**src/rtl/fm_sb_pkg.sv**
```systemverilog
// Shared definitions for the playback reader: mode encodings, reader FSM
// states and the playback record layout that sets the word width.
package fm_sb_pkg;

    localparam int pb_mode_width = 2;

    localparam logic [pb_mode_width-1:0] PB_OFF     = 2'd0;
    localparam logic [pb_mode_width-1:0] PB_ONESHOT = 2'd1;
    localparam logic [pb_mode_width-1:0] PB_LOOP    = 2'd2;

    typedef enum logic [1:0] {
        PB_IDLE  = 2'd0,
        PB_RUN   = 2'd1,
        PB_DRAIN = 2'd2
    } pb_state_t;

    // One playback record; its packed width is the memory word width.
    typedef struct packed {
        logic [31:0] timestamp;
        logic [15:0] freq_word;
        logic [15:0] amplitude;
    } fm_rt;

    // Encoding 3 is reserved and behaves like PB_OFF.
    function automatic logic pb_mode_active(input logic [pb_mode_width-1:0] mode);
        return (mode == PB_ONESHOT) || (mode == PB_LOOP);
    endfunction

endpackage

```
**src/rtl/fm_pb_skid.sv**
```systemverilog
// Two-entry output buffer between the memory read pipeline and the datapath.
// Handshake on both sides: a word moves when valid and ready are both high
// in the same cycle; valid never depends on ready, and the head word is held
// unchanged while out_valid=1 and out_ready=0.
module fm_pb_skid
    import fm_sb_pkg::*;
#(
    parameter int DATA_W = 64
) (
    input  logic              clk,
    input  logic              rst,
    input  logic [DATA_W-1:0] in_data,
    input  logic              in_valid,
    output logic              in_ready,
    output logic [DATA_W-1:0] out_data,
    output logic              out_valid,
    input  logic              out_ready,
    output logic [1:0]        count
);

    logic [DATA_W-1:0] head_q;
    logic [DATA_W-1:0] tail_q;
    logic [1:0]        count_q;
    logic              push;
    logic              pop;

    assign in_ready  = (count_q != 2'd2);
    assign out_valid = (count_q != 2'd0);
    assign out_data  = head_q;
    assign count     = count_q;
    assign push      = in_valid && in_ready;
    assign pop       = out_valid && out_ready;

    // Head register always presents the oldest word; tail holds the second.
    always_ff @(posedge clk) begin
        if (rst) begin
            head_q  <= '0;
            tail_q  <= '0;
            count_q <= 2'd0;
        end else begin
            case (count_q)
                2'd0: begin
                    if (push) begin
                        head_q  <= in_data;
                        count_q <= 2'd1;
                    end
                end
                2'd1: begin
                    case ({push, pop})
                        2'b10: begin
                            tail_q  <= in_data;
                            count_q <= 2'd2;
                        end
                        2'b01: count_q <= 2'd0;
                        2'b11: head_q  <= in_data;
                        default: ;
                    endcase
                end
                2'd2: begin
                    if (pop) begin
                        head_q  <= tail_q;
                        count_q <= 2'd1;
                    end
                end
                default: count_q <= 2'd0;
            endcase
        end
    end

endmodule

```
**src/rtl/fm_pb_reader.sv**
```systemverilog
// Playback reader: walks the playback memory from address 0 to a latched
// last address (once or looping), pushes the returned words through a
// two-entry skid buffer and counts words accepted downstream.
// Output handshake: a word transfers when pb_valid and pb_ready are both
// high; pb_valid never waits on pb_ready and pb_data holds while stalled.
module fm_pb_reader
    import fm_sb_pkg::*;
#(
    parameter int DATA_W = $bits(fm_rt),
    parameter int ADDR_W = 10
) (
    input  logic                     clk_hs,
    input  logic                     rst_hs,
    input  logic [pb_mode_width-1:0] playback_mode,
    input  logic                     pb_start,
    input  logic                     pb_stop,
    input  logic [ADDR_W-1:0]        last_addr,
    output logic                     mem_rd_en,
    output logic [ADDR_W-1:0]        mem_rd_addr,
    input  logic [DATA_W-1:0]        mem_rd_data,
    output logic [DATA_W-1:0]        pb_data,
    output logic                     pb_valid,
    input  logic                     pb_ready,
    output logic                     pb_busy,
    output logic                     pb_done,
    output logic [31:0]              pb_word_cnt,
    output pb_state_t                pb_state
);

    pb_state_t         state_q;
    pb_state_t         state_d;
    logic [ADDR_W-1:0] addr_q;
    logic [ADDR_W-1:0] last_q;
    logic              in_flight_q;
    logic [31:0]       word_cnt_q;

    logic              rd_issue;
    logic              start_go;
    logic              done;
    logic              mode_active;
    logic              abort;
    logic              at_last;
    logic              pop;
    logic              credit_ok;
    logic [1:0]        skid_count;
    logic [1:0]        occ_after;
    logic              skid_in_ready;

    assign mode_active = pb_mode_active(playback_mode);
    assign abort       = pb_stop || !mode_active;
    assign at_last     = (addr_q == last_q);
    assign pop         = pb_valid && pb_ready;

    // A new read may issue only if its word is guaranteed a skid slot when it
    // arrives: skid words left after this cycle's transfer, plus the read
    // already in flight, must be below two. With a read in flight this means
    // the skid must be empty after the transfer; otherwise the skid must have
    // a free slot now or be freeing one this cycle.
    assign occ_after = skid_count - {1'b0, pop};
    assign credit_ok = in_flight_q ? (occ_after == 2'd0) : (skid_in_ready || pop);

    // Next-state and per-cycle strobes. A stop or mode-off in RUN suppresses
    // further reads, except that a read of the last address still issues.
    always_comb begin
        state_d  = state_q;
        rd_issue = 1'b0;
        start_go = 1'b0;
        done     = 1'b0;
        case (state_q)
            PB_IDLE: begin
                if (pb_start && mode_active) begin
                    state_d  = PB_RUN;
                    start_go = 1'b1;
                end
            end
            PB_RUN: begin
                rd_issue = !rst_hs && credit_ok && (!abort || at_last);
                if (abort) begin
                    state_d = PB_DRAIN;
                end else if (rd_issue && at_last && (playback_mode == PB_ONESHOT)) begin
                    state_d = PB_DRAIN;
                end
            end
            PB_DRAIN: begin
                if (!in_flight_q && (skid_count == 2'd0)) begin
                    state_d = PB_IDLE;
                    done    = !rst_hs;
                end
            end
            default: state_d = PB_IDLE;
        endcase
    end

    // State, read address, latched last address, in-flight flag, word counter.
    always_ff @(posedge clk_hs) begin
        if (rst_hs) begin
            state_q     <= PB_IDLE;
            addr_q      <= '0;
            last_q      <= '0;
            in_flight_q <= 1'b0;
            word_cnt_q  <= '0;
        end else begin
            state_q     <= state_d;
            in_flight_q <= rd_issue;
            if (start_go) begin
                addr_q     <= '0;
                last_q     <= last_addr;
                word_cnt_q <= '0;
            end else begin
                if (rd_issue) begin
                    addr_q <= at_last ? '0 : addr_q + ADDR_W'(1);
                end
                if (pop && (word_cnt_q != 32'hFFFF_FFFF)) begin
                    word_cnt_q <= word_cnt_q + 32'd1;
                end
            end
        end
    end

    fm_pb_skid #(
        .DATA_W (DATA_W)
    ) u_skid (
        .clk       (clk_hs),
        .rst       (rst_hs),
        .in_data   (mem_rd_data),
        .in_valid  (in_flight_q),
        .in_ready  (skid_in_ready),
        .out_data  (pb_data),
        .out_valid (pb_valid),
        .out_ready (pb_ready),
        .count     (skid_count)
    );

    assign mem_rd_en   = rd_issue;
    assign mem_rd_addr = addr_q;
    assign pb_busy     = (state_q != PB_IDLE);
    assign pb_done     = done;
    assign pb_word_cnt = word_cnt_q;
    assign pb_state    = state_q;

endmodule

```
**config.mk**
```make
export PLATFORM = ihp-sg13g2
export DESIGN_NAME = fm_pb_reader
export DESIGN_NICKNAME = d
export VERILOG_FILES = /design/src/rtl/fm_sb_pkg.sv /design/src/rtl/fm_pb_skid.sv /design/src/rtl/fm_pb_reader.sv
export SDC_FILE = /design/constraint.sdc
export NUM_CORES = 1
export LEC_CHECK = 0
export BUFFER_PORTS_ARGS = -buffer_cell sg13g2_buf_2
export CAP_MARGIN = 20
export CORE_UTILIZATION = 61
export CTS_BUF_LIST = sg13g2_buf_2 sg13g2_buf_4 sg13g2_buf_8
export CTS_CLUSTER_SIZE = 4
export DETAILED_ROUTE_END_ITERATION = 8
export PLACE_DENSITY = 0.89
export SYNTH_ARGS = -nofsm -noshare
export SYNTH_HDL_FRONTEND = slang
export SYNTH_SLANG_ARGS = --single-unit
```
**constraint.sdc**
```tcl
create_clock -name clk_hs -period 4.28 [get_ports clk_hs]
set_input_delay 0 -clock clk_hs [delete_from_list [all_inputs] [get_ports clk_hs]]
set_output_delay 0 -clock clk_hs [all_outputs]
set_load 0.01 [all_outputs]
```
Word level (Yosys, flattened, before mapping) --
Cells that the tools add are included.
Word-level totals: bits in registers 185, input bits 81, output and inout bits 112, logic and storage cells 78
Cells by class: add/sub/neg operators 3, equal/unequal tests 19, mux-type cells 20, reductions and logical operators 28
Operator list (number):
- 64-bit two-way mux | 3
- 64-bit case mux with 3 select lines | 1
- 32-bit by 1-bit adder with 32-bit output (second input constant) | 1
- 32-bit inequality test (second input constant) | 1
- 2-bit two-way mux | 6
- 2-bit case mux with 3 select lines | 2
- 10-bit by 1-bit adder with 10-bit output (second input constant) | 1
- 10-bit equality test | 1
- 2-bit equality test (second input constant) | 5
- 10-bit two-way mux | 1
- 2-bit inequality test (second input constant) | 5
- 1-bit logical AND | 9
- 2-bit by 1-bit equality test with 1-bit output (second input constant) | 4
- 2-bit zero test | 3
- 1-bit two-way mux | 6
- 3-bit AND reduction | 2
- 1-bit zero test | 4
- 1-bit logical OR | 4
- 2-bit case mux with 2 select lines | 1
- 4-bit AND reduction | 1
- 2-bit nonzero test | 2
- 3-bit by 1-bit inequality test with 1-bit output (second input constant) | 1
- 3-bit inequality test (second input constant) | 1
- 3-bit nonzero test | 1
- other kinds (4) | 4

Longest topological paths before layout --
Gate-level depths: netlist of the first run.
depth in word-level cells 12, depth in mapped cells 9

Hierarchy --
Synthesis of the first run repeated with hierarchy kept, for this count alone.
Second synthesis, totals: cells, all modules 994, area, all modules 18154.8 um2
Modules (own cells, without submodules):
- fm_pb_skid | instances 1, cells each 654, area each 12673.5 um2
- fm_pb_reader | instances 1, cells each 340, area each 5481.3 um2

Worst setup path after synthesis of the first run --
OpenSTA, ideal clock, no wires.
kind register to register, start point register word_cnt_q[1], in the netlist pb_word_cnt[1], end point register word_cnt_q[30], in the netlist pb_word_cnt[30], library setup time 0.122 ns, arrival time 1.283 ns, required time 4.158 ns, slack 2.875 ns, cell stages (with the launch flop) 9, path buffers 2, period minus slack after synthesis 1.405 ns, path through dfrbpq_1 nand3_1 buf_2 or4_1 buf_4 nor4_2 and3_1 mux2_1 nor2b_2
On the way: cells in the longest elaborated chain, start to end 2
RTL lines:
- from (decl) | line fm_pb_reader.sv:35 | logic [31:0] word_cnt_q;
- from (signal assigned) | line fm_pb_reader.sv:114 | word_cnt_q <= word_cnt_q + 32'd1;
- branches (longest 2 deep; another with 32-bit by 1-bit adder with 32-bit output)
Parallel ways; which one is timed is not known. A chain may end at the register's enable or synchronous reset.

Final worst setup path of the first run --
start point register u_skid.count_q[0], in the netlist u_skid.count[0], end point register u_skid.tail_q[34]
On the way: cells in the longest elaborated chain, start to end 4
RTL lines:
- from (decl) | line fm_pb_skid.sv:23 | logic [1:0] count_q;
- from (signal assigned) | line fm_pb_skid.sv:39 | count_q <= 2'd0;
- from (signal assigned) | line fm_pb_skid.sv:45 | count_q <= 2'd1;
- from (signal assigned) | line fm_pb_skid.sv:52 | count_q <= 2'd2;
- 2-bit inequality test / 2-bit nonzero test (equally long branches) | line fm_pb_skid.sv:27, fm_pb_skid.sv:28
- 1-bit logical AND, on equally long branches | line fm_pb_skid.sv:31, fm_pb_skid.sv:32
- 2-bit equality test | line fm_pb_skid.sv:49 | case ({push, pop})
- 2-bit AND reduction (no source line) (*)
- to (signal assigned) | line fm_pb_skid.sv:51 | tail_q <= in_data;
- to (decl) | line fm_pb_skid.sv:22 | logic [DATA_W-1:0] tail_q;
Every way passes the cells marked *; elsewhere a longest branch is shown, timed or not.

==> results of run 1 <==
==> flip-flops by register name, summed over array words and instances, names as in the netlist <==
| register | flops |
|---|---|
| u_skid.out_data | 64 |
| u_skid.tail_q | 64 |
| pb_word_cnt | 32 |
| last_q | 10 |
| mem_rd_addr | 10 |
| pb_state | 2 |
| u_skid.count | 2 |
| in_flight_q | 1 |
==> final timing paths <==
kind	to
worst min register to register	u_skid.tail_q[54]
worst max register to register	u_skid.tail_q[34]
worst max-delay path	u_skid.tail_q[34]
worst min-delay path	pb_state[1]
==> worst max-delay path: cells and delay by family, from the launching register on <==
family	cells	cell delay (ns)
AOI/OAI and AO/OA	1	0.09
buffers and inverters	4	0.79
DFF	1	0.23
and+or+nand+nor	3	0.70
==> per-layer routing <==
| metal | track usage, % | share of wire, % |
|---|---|---|
| Metal5 | 0 | 0 |
| Metal4 | 1.04 | 5.7 |
| Metal3 | 17.1 | 39 |
| Metal2 | 33.8 | 56 |
==> power by group through the flow <==
| stage | Sequential [mW] | Combinational [mW] | Clock, mW |
|---|---|---|---|
| floorplan | 2.42 | 0.106 | 0 |
| global placement | 2.42 | 0.183 | 0 |
| detailed placement | 2.42 | 0.187 | 0 |
| CTS | 2.40 | 0.234 | 1.35 |
| global route | 2.40 | 0.269 | 1.42 |
| finish | 2.40 | 0.247 | 1.35 |
==> metrics by stage <==
step,utilization [%],worst slack (ns),hold WS [ns],instances
global route,82.8,2.22,0.0409,1507
detailed placement,73.5,2.39,0.173,1371
CTS,82.8,2.37,0.0209,1507
finish,82.8,2.34,0.0538,1507
global placement,73.5,2.50,0.174,1371
floorplan,-,2.88,0.106,1183
==> cell type report <==
type	instances	area (µm²)	area share, %
Clock buffer	49	1160	5.22
Sequential cell	185	9060	40.9
Tie cell	185	1340	6.06
Clock inverter	7	38.1	0.172
Timing Repair Buffer	352	3630	16.4
Multi-Input combinational cell	710	6830	30.8
Inverter	19	103	0.467
==> logic make-up (layout without fill, tap and decap cells) <==
group	Yosys count	in the layout	synth area share, %
AND/OR/NAND/NOR	498	498	24.5
flip-flops	185	185	54.4
AO/OA/AOI/OAI	110	110	6.16
buffers and inverters	103	427	4.51
multiplexers	69	69	7.52
XOR/XNOR	33	33	2.88
other	1	185	0.0436
==> placed cells by master, fill, tap and decap left out, drive strengths merged, types with 17 or more instances in the layout <==
master / instances
dfrbpq: 185
buf: 321
dlygate4sd3: 80
a21oi: 93
nor2: 170
inv: 26
xor2: 24
mux2: 69
nand3: 17
nor3: 79
nand2: 163
tiehi: 185
==> what timing repair did <==
action | 4_1_cts | 5_1_grt
setup buffers | 0 | 0
hold buffers | 80 | 0
endpoints found under the hold margin | 129 | 0
==> reports/metrics.yaml, run 1 <==
clk_pin_slew_ns: 0.03
p_leak_nw: 457
wl_metal4_mm: 2.16
synth.top_cell.area_share_pct: 54.4
cts_tree: "done"
grt_max_degree: 17
violations: "max-fanout violations"
vdd_ir_drop_max_uv: 2050
tightest_slew_ns: 0.491
floorplan.rows: 43
worst_setup_path_start_kind: "flip-flop"
dieWidth_um: 200
grt_pass1_vias: 8482
vias: 8536
ys_top_cells_by_count: "dfrbpq_1 (185), nor2_1 (170), nand2_1 (162)"
ff2ff_path_depth: 8
r2r_setup_slack_ns: 2.34
avgSynthCellArea_um2: 16.7
fanout_violations: 1
wl_mm: 37.9
combPwrFrac_pct: 6.2
syn_area_mm2: 0.0167
slew_headroom_pct: 80.4
synth_top_area_cell: "dfrbpq_1"
cts-root-buf: "buf_8"
final_area_mm2: 0.0222
grt_pass1_wl_mm: 58.3
worstPathArrival_ns: 2.11
fin_crit_ns: 1.94
taps: 0
switchingPower_mw: 0.649
num-nets-final: 1583
cts_buffers: 49
gp_congestion: 0.530
fillers: 954
drc: 0
syn_to_final_growth_pct: 33.1
swShare_pct: 16.2
ys_seq_elements: 185
rsz0062_at_grt: "no"
status: "finished, violations left"
hold_viol: 0
io_pins: 193
path_class: "reg -> reg"
placed_cell_area_mm2: 0.0197
syn_inst: 999
crit_path_frequent_cell: "buf_1"
cp_cell_sequence: "nor2b_1 -> inv_1 -> nor3_1 -> buf_1 -> buf_1 -> buf_1 -> nand2_1 -> a21oi_1"
seq_area_frac_synth_pct: 54.4
antenna_cells: 0
drt-metal2-wl_mm: 21.1
cp_max_fo: 8
die_y_um: 200
synthFlopType: "dfrbpq_1"
antenna_found_initial: 0
wl_per_cell_um: 25.2
grt-ovfl-total: 0
dieArea_mm2: 0.0401
drive_above_1_share_pct: 16.2
p_clk_share_pct: 33.7
slowest_stage: "nor3_1"
yosysWarningCount: 1
p_total_mw: 4.00
holdPathStages: 4
crit_path_start: "u_skid.count[0]"
post-dp-hpwl_mm: 25.9
finalCritPeriodShare_pct: 45.3
cap_violations: 0
htreeDepth: 5
internal_power_mw: 3.35
setup_viol: 0
cts_resized: 0
clk_path_buf_depth: 3
fmax_mhz: 516
tns_ns: 0
critical_path.max_stage_delay_ns: 0.40
initial_core_util_pct: 62.2
postRouteAntennaNets: 0
hold_class: "in -> reg"
crit-reg2reg-launch: "u_skid.count[0]"
hold_path.startpoint: "pb_stop"
powerDensity_mw_per_mm2: 180
slew_viol_final: 0
skew_ns: 0.0109
portBuffers: 192
grt.total_usage_pct: 12.5
viasPerCell: 5.66
core_mm2: 0.0268
pwr-share-seq_pct: 60.1
drt_iter0_drc: 626
ys_types: 32
synth.most_common_cell: "dfrbpq_1"
first_pass_iters: 5
cts_sinks: 185
clock_latency_ns: 0.31
synth.area.top_cells: "dfrbpq_1 (54%), mux2_1 (7.5%), nor2_1 (7.4%)"
cp.required_ns: 4.45
cp-end-kind: "flip-flop"
wl_metal3_mm: 14.7
Power figures use the tool's default switching activity.
==> run 2: changes to the inputs <==
--- a/config.mk
+++ b/config.mk
@@ -5,13 +5,14 @@
 export SDC_FILE = /design/constraint.sdc
 export NUM_CORES = 1
 export LEC_CHECK = 0
+export ABC_AREA = 1
 export BUFFER_PORTS_ARGS = -buffer_cell sg13g2_buf_2
 export CAP_MARGIN = 20
-export CORE_UTILIZATION = 61
+export CORE_UTILIZATION = 56
 export CTS_BUF_LIST = sg13g2_buf_2 sg13g2_buf_4 sg13g2_buf_8
 export CTS_CLUSTER_SIZE = 4
 export DETAILED_ROUTE_END_ITERATION = 8
-export PLACE_DENSITY = 0.89
+export PLACE_DENSITY = 0.83
 export SYNTH_ARGS = -nofsm -noshare
 export SYNTH_HDL_FRONTEND = slang
 export SYNTH_SLANG_ARGS = --single-unit
==> constraint.sdc (replaced) <==
create_clock -name clk_hs -period 1.8 [get_ports clk_hs]
set_input_delay 0 -clock clk_hs [delete_from_list [all_inputs] [get_ports clk_hs]]
set_output_delay 0 -clock clk_hs [all_outputs]
set_load 0.01 [all_outputs]
==> run 2 against run 1 <==
Net effect:
- the flow finishes with violations (max-fanout violations, negative setup slack)
- via count increased by 2.4%
- sequential power is 140% higher
- clock skew shrank 0.0039 ns
- die area up 4.1%
- synthesized area is 3.6% lower
- total power increased by 140%
- hold slack got worse by 0.020 ns
- count of clock-buffer cells in the layout is the same
- register-to-register slack lost 2.4 ns
- sequential share of layout area grew 0.17 points
- routed wire length is 2.6% lower
- largest power group unchanged
==> reports/metrics.yaml, run 2 <==
grt.total_usage_pct: 11.5  # -0.97 points
grt_pass1_wl_mm: 56.6  # -2.9%
final_common_cell: "a21oi_1"
slew_viol_final: 0  # unchanged
cts_sinks: 185  # unchanged
post-dp-hpwl_mm: 25.9  # +0.11%
worst_setup_path_start_kind: "flip-flop"
hold_viol: 0  # unchanged
cap_violations: 0  # unchanged
cts_buffers: 49  # unchanged
pwr-share-seq_pct: 60.3  # +0.2 points
slowest_stage: "dfrbpq_2"
cp-end-kind: "flip-flop"
portBuffers: 192  # unchanged
vdd_ir_drop_max_uv: 7420  # +260%
fanout_violations: 1  # unchanged
num-nets-final: 1669  # +5.4%
instances_no_fill: 1593  # +5.7%
final_cell_mix: "a21oi_1 (241), buf_2 (201), tiehi (185), dfrbpq_1 (181), o21ai_1 (147)"
path_buf_inv: 3  # -1
drt_iter0_drc: 562  # -10%
dp_cells: 1449  # +5.7%
ys_types: 27  # -16%
floorplan.rows: 44  # +2.3%
rsz0062_at_grt: "yes"
cp_max_fo: 4  # -4
io_pins: 193  # unchanged
seq_area_frac_synth_pct: 56.5  # +2.1 points
critPathTopFamily: "simple AND/OR/NAND/NOR gates"
yosysWarningCount: 1  # unchanged
path_class: "reg -> reg"
place_ws_ns: 0.00803  # -2.38 ns
clk_pin_slew_ns: 0.03  # about the same
slew_headroom_pct: 78.1  # -2.3 points
ys_seq_elements: 185  # unchanged
htreeDepth: 5  # unchanged
cts_tree: "done"
first_pass_iters: 5  # unchanged
dieWidth_um: 204  # +2.0%
wl_per_cell_um: 23.2  # -7.9%
powerDensity_mw_per_mm2: 427  # +140%
register_area_mm2: 0.00907  # about the same
syn_area_mm2: 0.0160  # -3.6%
crit_path_frequent_cell: "nor2_1"
wl_metal4_mm: 2.04  # -5.7%
synth.area.top_cells: "dfrbpq_1 (56%), a21oi_1 (14%), o21ai_1 (8.3%)"
drc: 0  # unchanged
grt_pass1_vias: 8504  # +0.26%
r2r-end: "pb_word_cnt[23]"
dieArea_mm2: 0.0417  # +4.1%
combPwrFrac_pct: 5.7  # -0.5 points
taps: 0  # unchanged
synth.most_common_cell: "a21oi_1"
holdPathStages: 4  # unchanged
fillers: 1085  # +14%
syn_to_final_growth_pct: 37.6
ff2ff_path_depth: 16  # +8
synthFlopType: "dfrbpq_1"
die_y_um: 204  # +2.0%
wl_mm: 36.9  # -2.6%
crit-reg2reg-launch: "pb_word_cnt[0]"
cts-root-buf: "buf_8"
multi_input_area_mm2: 0.00576  # -16%
swShare_pct: 16.1  # -0.11 points
synth_top_area_cell: "dfrbpq_1"
worstPathArrival_ns: 2.02  # -0.09 ns
worst_slack_ns: -0.0275  # -2.37 ns
antenna_cells: 0  # unchanged
violations: "max-fanout violations, negative setup slack"
initial_core_util_pct: 57.1  # -5.1 points
antenna_found_initial: 0  # unchanged
core_mm2: 0.0281  # +5.0%
postRouteAntennaNets: 0  # unchanged
grt_max_degree: 17  # unchanged
vias: 8742  # +2.4%
wl_metal3_mm: 14.7  # -0.11%
avgSynthCellArea_um2: 15.6  # -6.2%
drt-metal2-wl_mm: 20.2  # -4.0%
hold_class: "in -> reg"
finalCritPeriodShare_pct: 102  # +56 points
p_leak_nw: 545  # +19%
min_to: "pb_state[0]"
fin_crit_ns: 1.83  # -0.111 ns
internal_power_mw: 7.91  # +140%
clock_latency_ns: 0.31  # about the same
skew_ns: 0.00700  # -0.00389 ns
viasPerCell: 5.49  # -3.1%
synth.top_cell.area_share_pct: 56.5  # +2.1 points
clk_path_buf_depth: 3  # unchanged
gp_congestion: 0.548  # +3.5%
ys_top_cells_by_count: "a21oi_1 (241), dfrbpq_1 (185), o21ai_1 (147)"
hold_path.startpoint: "playback_mode[1]"
setup_viol: 2  # +2
fmax_mhz: 547  # +6.1%
r2r_setup_slack_ns: -0.03  # -2.37 ns
switchingPower_mw: 1.52  # +130%
status: "finished, violations left"
cp.required_ns: 1.99  # -2.46 ns
drive_above_1_share_pct: 18.1  # +1.9 points
p_clk_share_pct: 34.0  # +0.3 points
grt-ovfl-total: 0  # unchanged
tightest_slew_ns: 0.548  # +0.0571 ns
critical_path.max_stage_delay_ns: 0.20  # -0.20 ns
cp_cell_sequence: "nand2_2 -> nor2b_2 -> nand4_1 -> buf_2 -> buf_1 -> nor3_2 -> nand3_1 -> nor2_1 -> inv_2 -> nor2_2 -> nand3_1 -> nor3_2 -> nand2_1 -> nor2_2 -> nor2_1 -> nor2_1"
syn_inst: 1026  # +2.7%
## run 2: cell count changes after synthesis, sizes merged, moves of 7 or more
cell   before  now
o21ai       9  147
nor4       10    2
nor2b       5   12
mux2       69    0
a21oi      93  246
nor2      170  102
inv        19  126
xor2       24    7
and3       10    0
nand2     163   66
nor3       79   13
and4        8    0
buf        84   71
## run 2: metrics by stage
stage	power, mW	util [%]	instance area [µm²]	hold slack (ns)	TNS [ns]
final	9.43	78.6	22100	0.0334	-0.0414
after global routing	9.69	78.6	22100	0.0309	-2.06
after CTS	9.41	78.0	21900	0.0182	0
after detailed placement	6.14	69.2	19500	0.166	0
after global placement	6.12	69.2	19500	0.160	0
after floorplan	5.96	-	17400	0.141	0
## run 2: metal layers
layer	share of wire [%]	global-route usage (%)
Metal2	55	30.9
Metal3	40	16.5
Metal4	5.5	0.479
Metal5	0.0027	0
## run 2: final cells by class
class                      count  area share [%]
sequential                   185            41.1
multi-input combinational    643            26.1
timing repair buffer         398            18.2
tie                          185            6.08
clock buffer                  49            5.23
inverter                     126            3.14
clock inverter                 7           0.173
## run 2: how the worst max path moves through the flow
stage / start / end / cells after the start
finish: pb_word_cnt[0] / pb_word_cnt[23] / 16
global route: pb_word_cnt[1] / pb_word_cnt[23] / 16
floorplan: pb_word_cnt[0] / pb_word_cnt[5] / 13
detailed placement: pb_word_cnt[0] / pb_word_cnt[19] / 12
CTS: pb_word_cnt[0] / pb_word_cnt[23] / 15
global placement: pb_word_cnt[0] / pb_word_cnt[11] / 13
## run 2: worst min-delay path, delay by kind of cell
family / cells / cell delay, ns
XOR/XNOR: 1 / 0.09
AO/OA/AOI/OAI: 1 / 0.07
AND/OR/NAND/NOR: 1 / 0.08
buffers and inverters: 1 / 0.06
## run 2: repair_timing
action,4_1_cts,5_1_grt
setup buffers,3,8
endpoints found under the setup margin,12,34
gates resized for setup,0,25
endpoints found under the hold margin,142,0
pin swaps,1,9
hold buffers,77,0
## run 2: kinds of logic (layout without fill, tap and decap cells)
logic type | count (synthesis) | count (layout) | synth area share [%]
AO/OA/AOI/OAI | 394 | 394 | 22.5
XOR/XNOR | 18 | 18 | 1.63
buffers and inverters | 197 | 580 | 7.84
flip-flops | 185 | 185 | 56.5
other | 1 | 185 | 0.0452
AND/OR/NAND/NOR | 231 | 231 | 11.5
## run 2: power by group through the flow
stage	combinational [mW]	sequential [mW]	clock, mW
floorplan	0.221	5.74	0
CTS	0.508	5.68	3.22
global route	0.587	5.69	3.42
finish	0.537	5.69	3.21
detailed placement	0.402	5.73	0
global placement	0.393	5.73	0
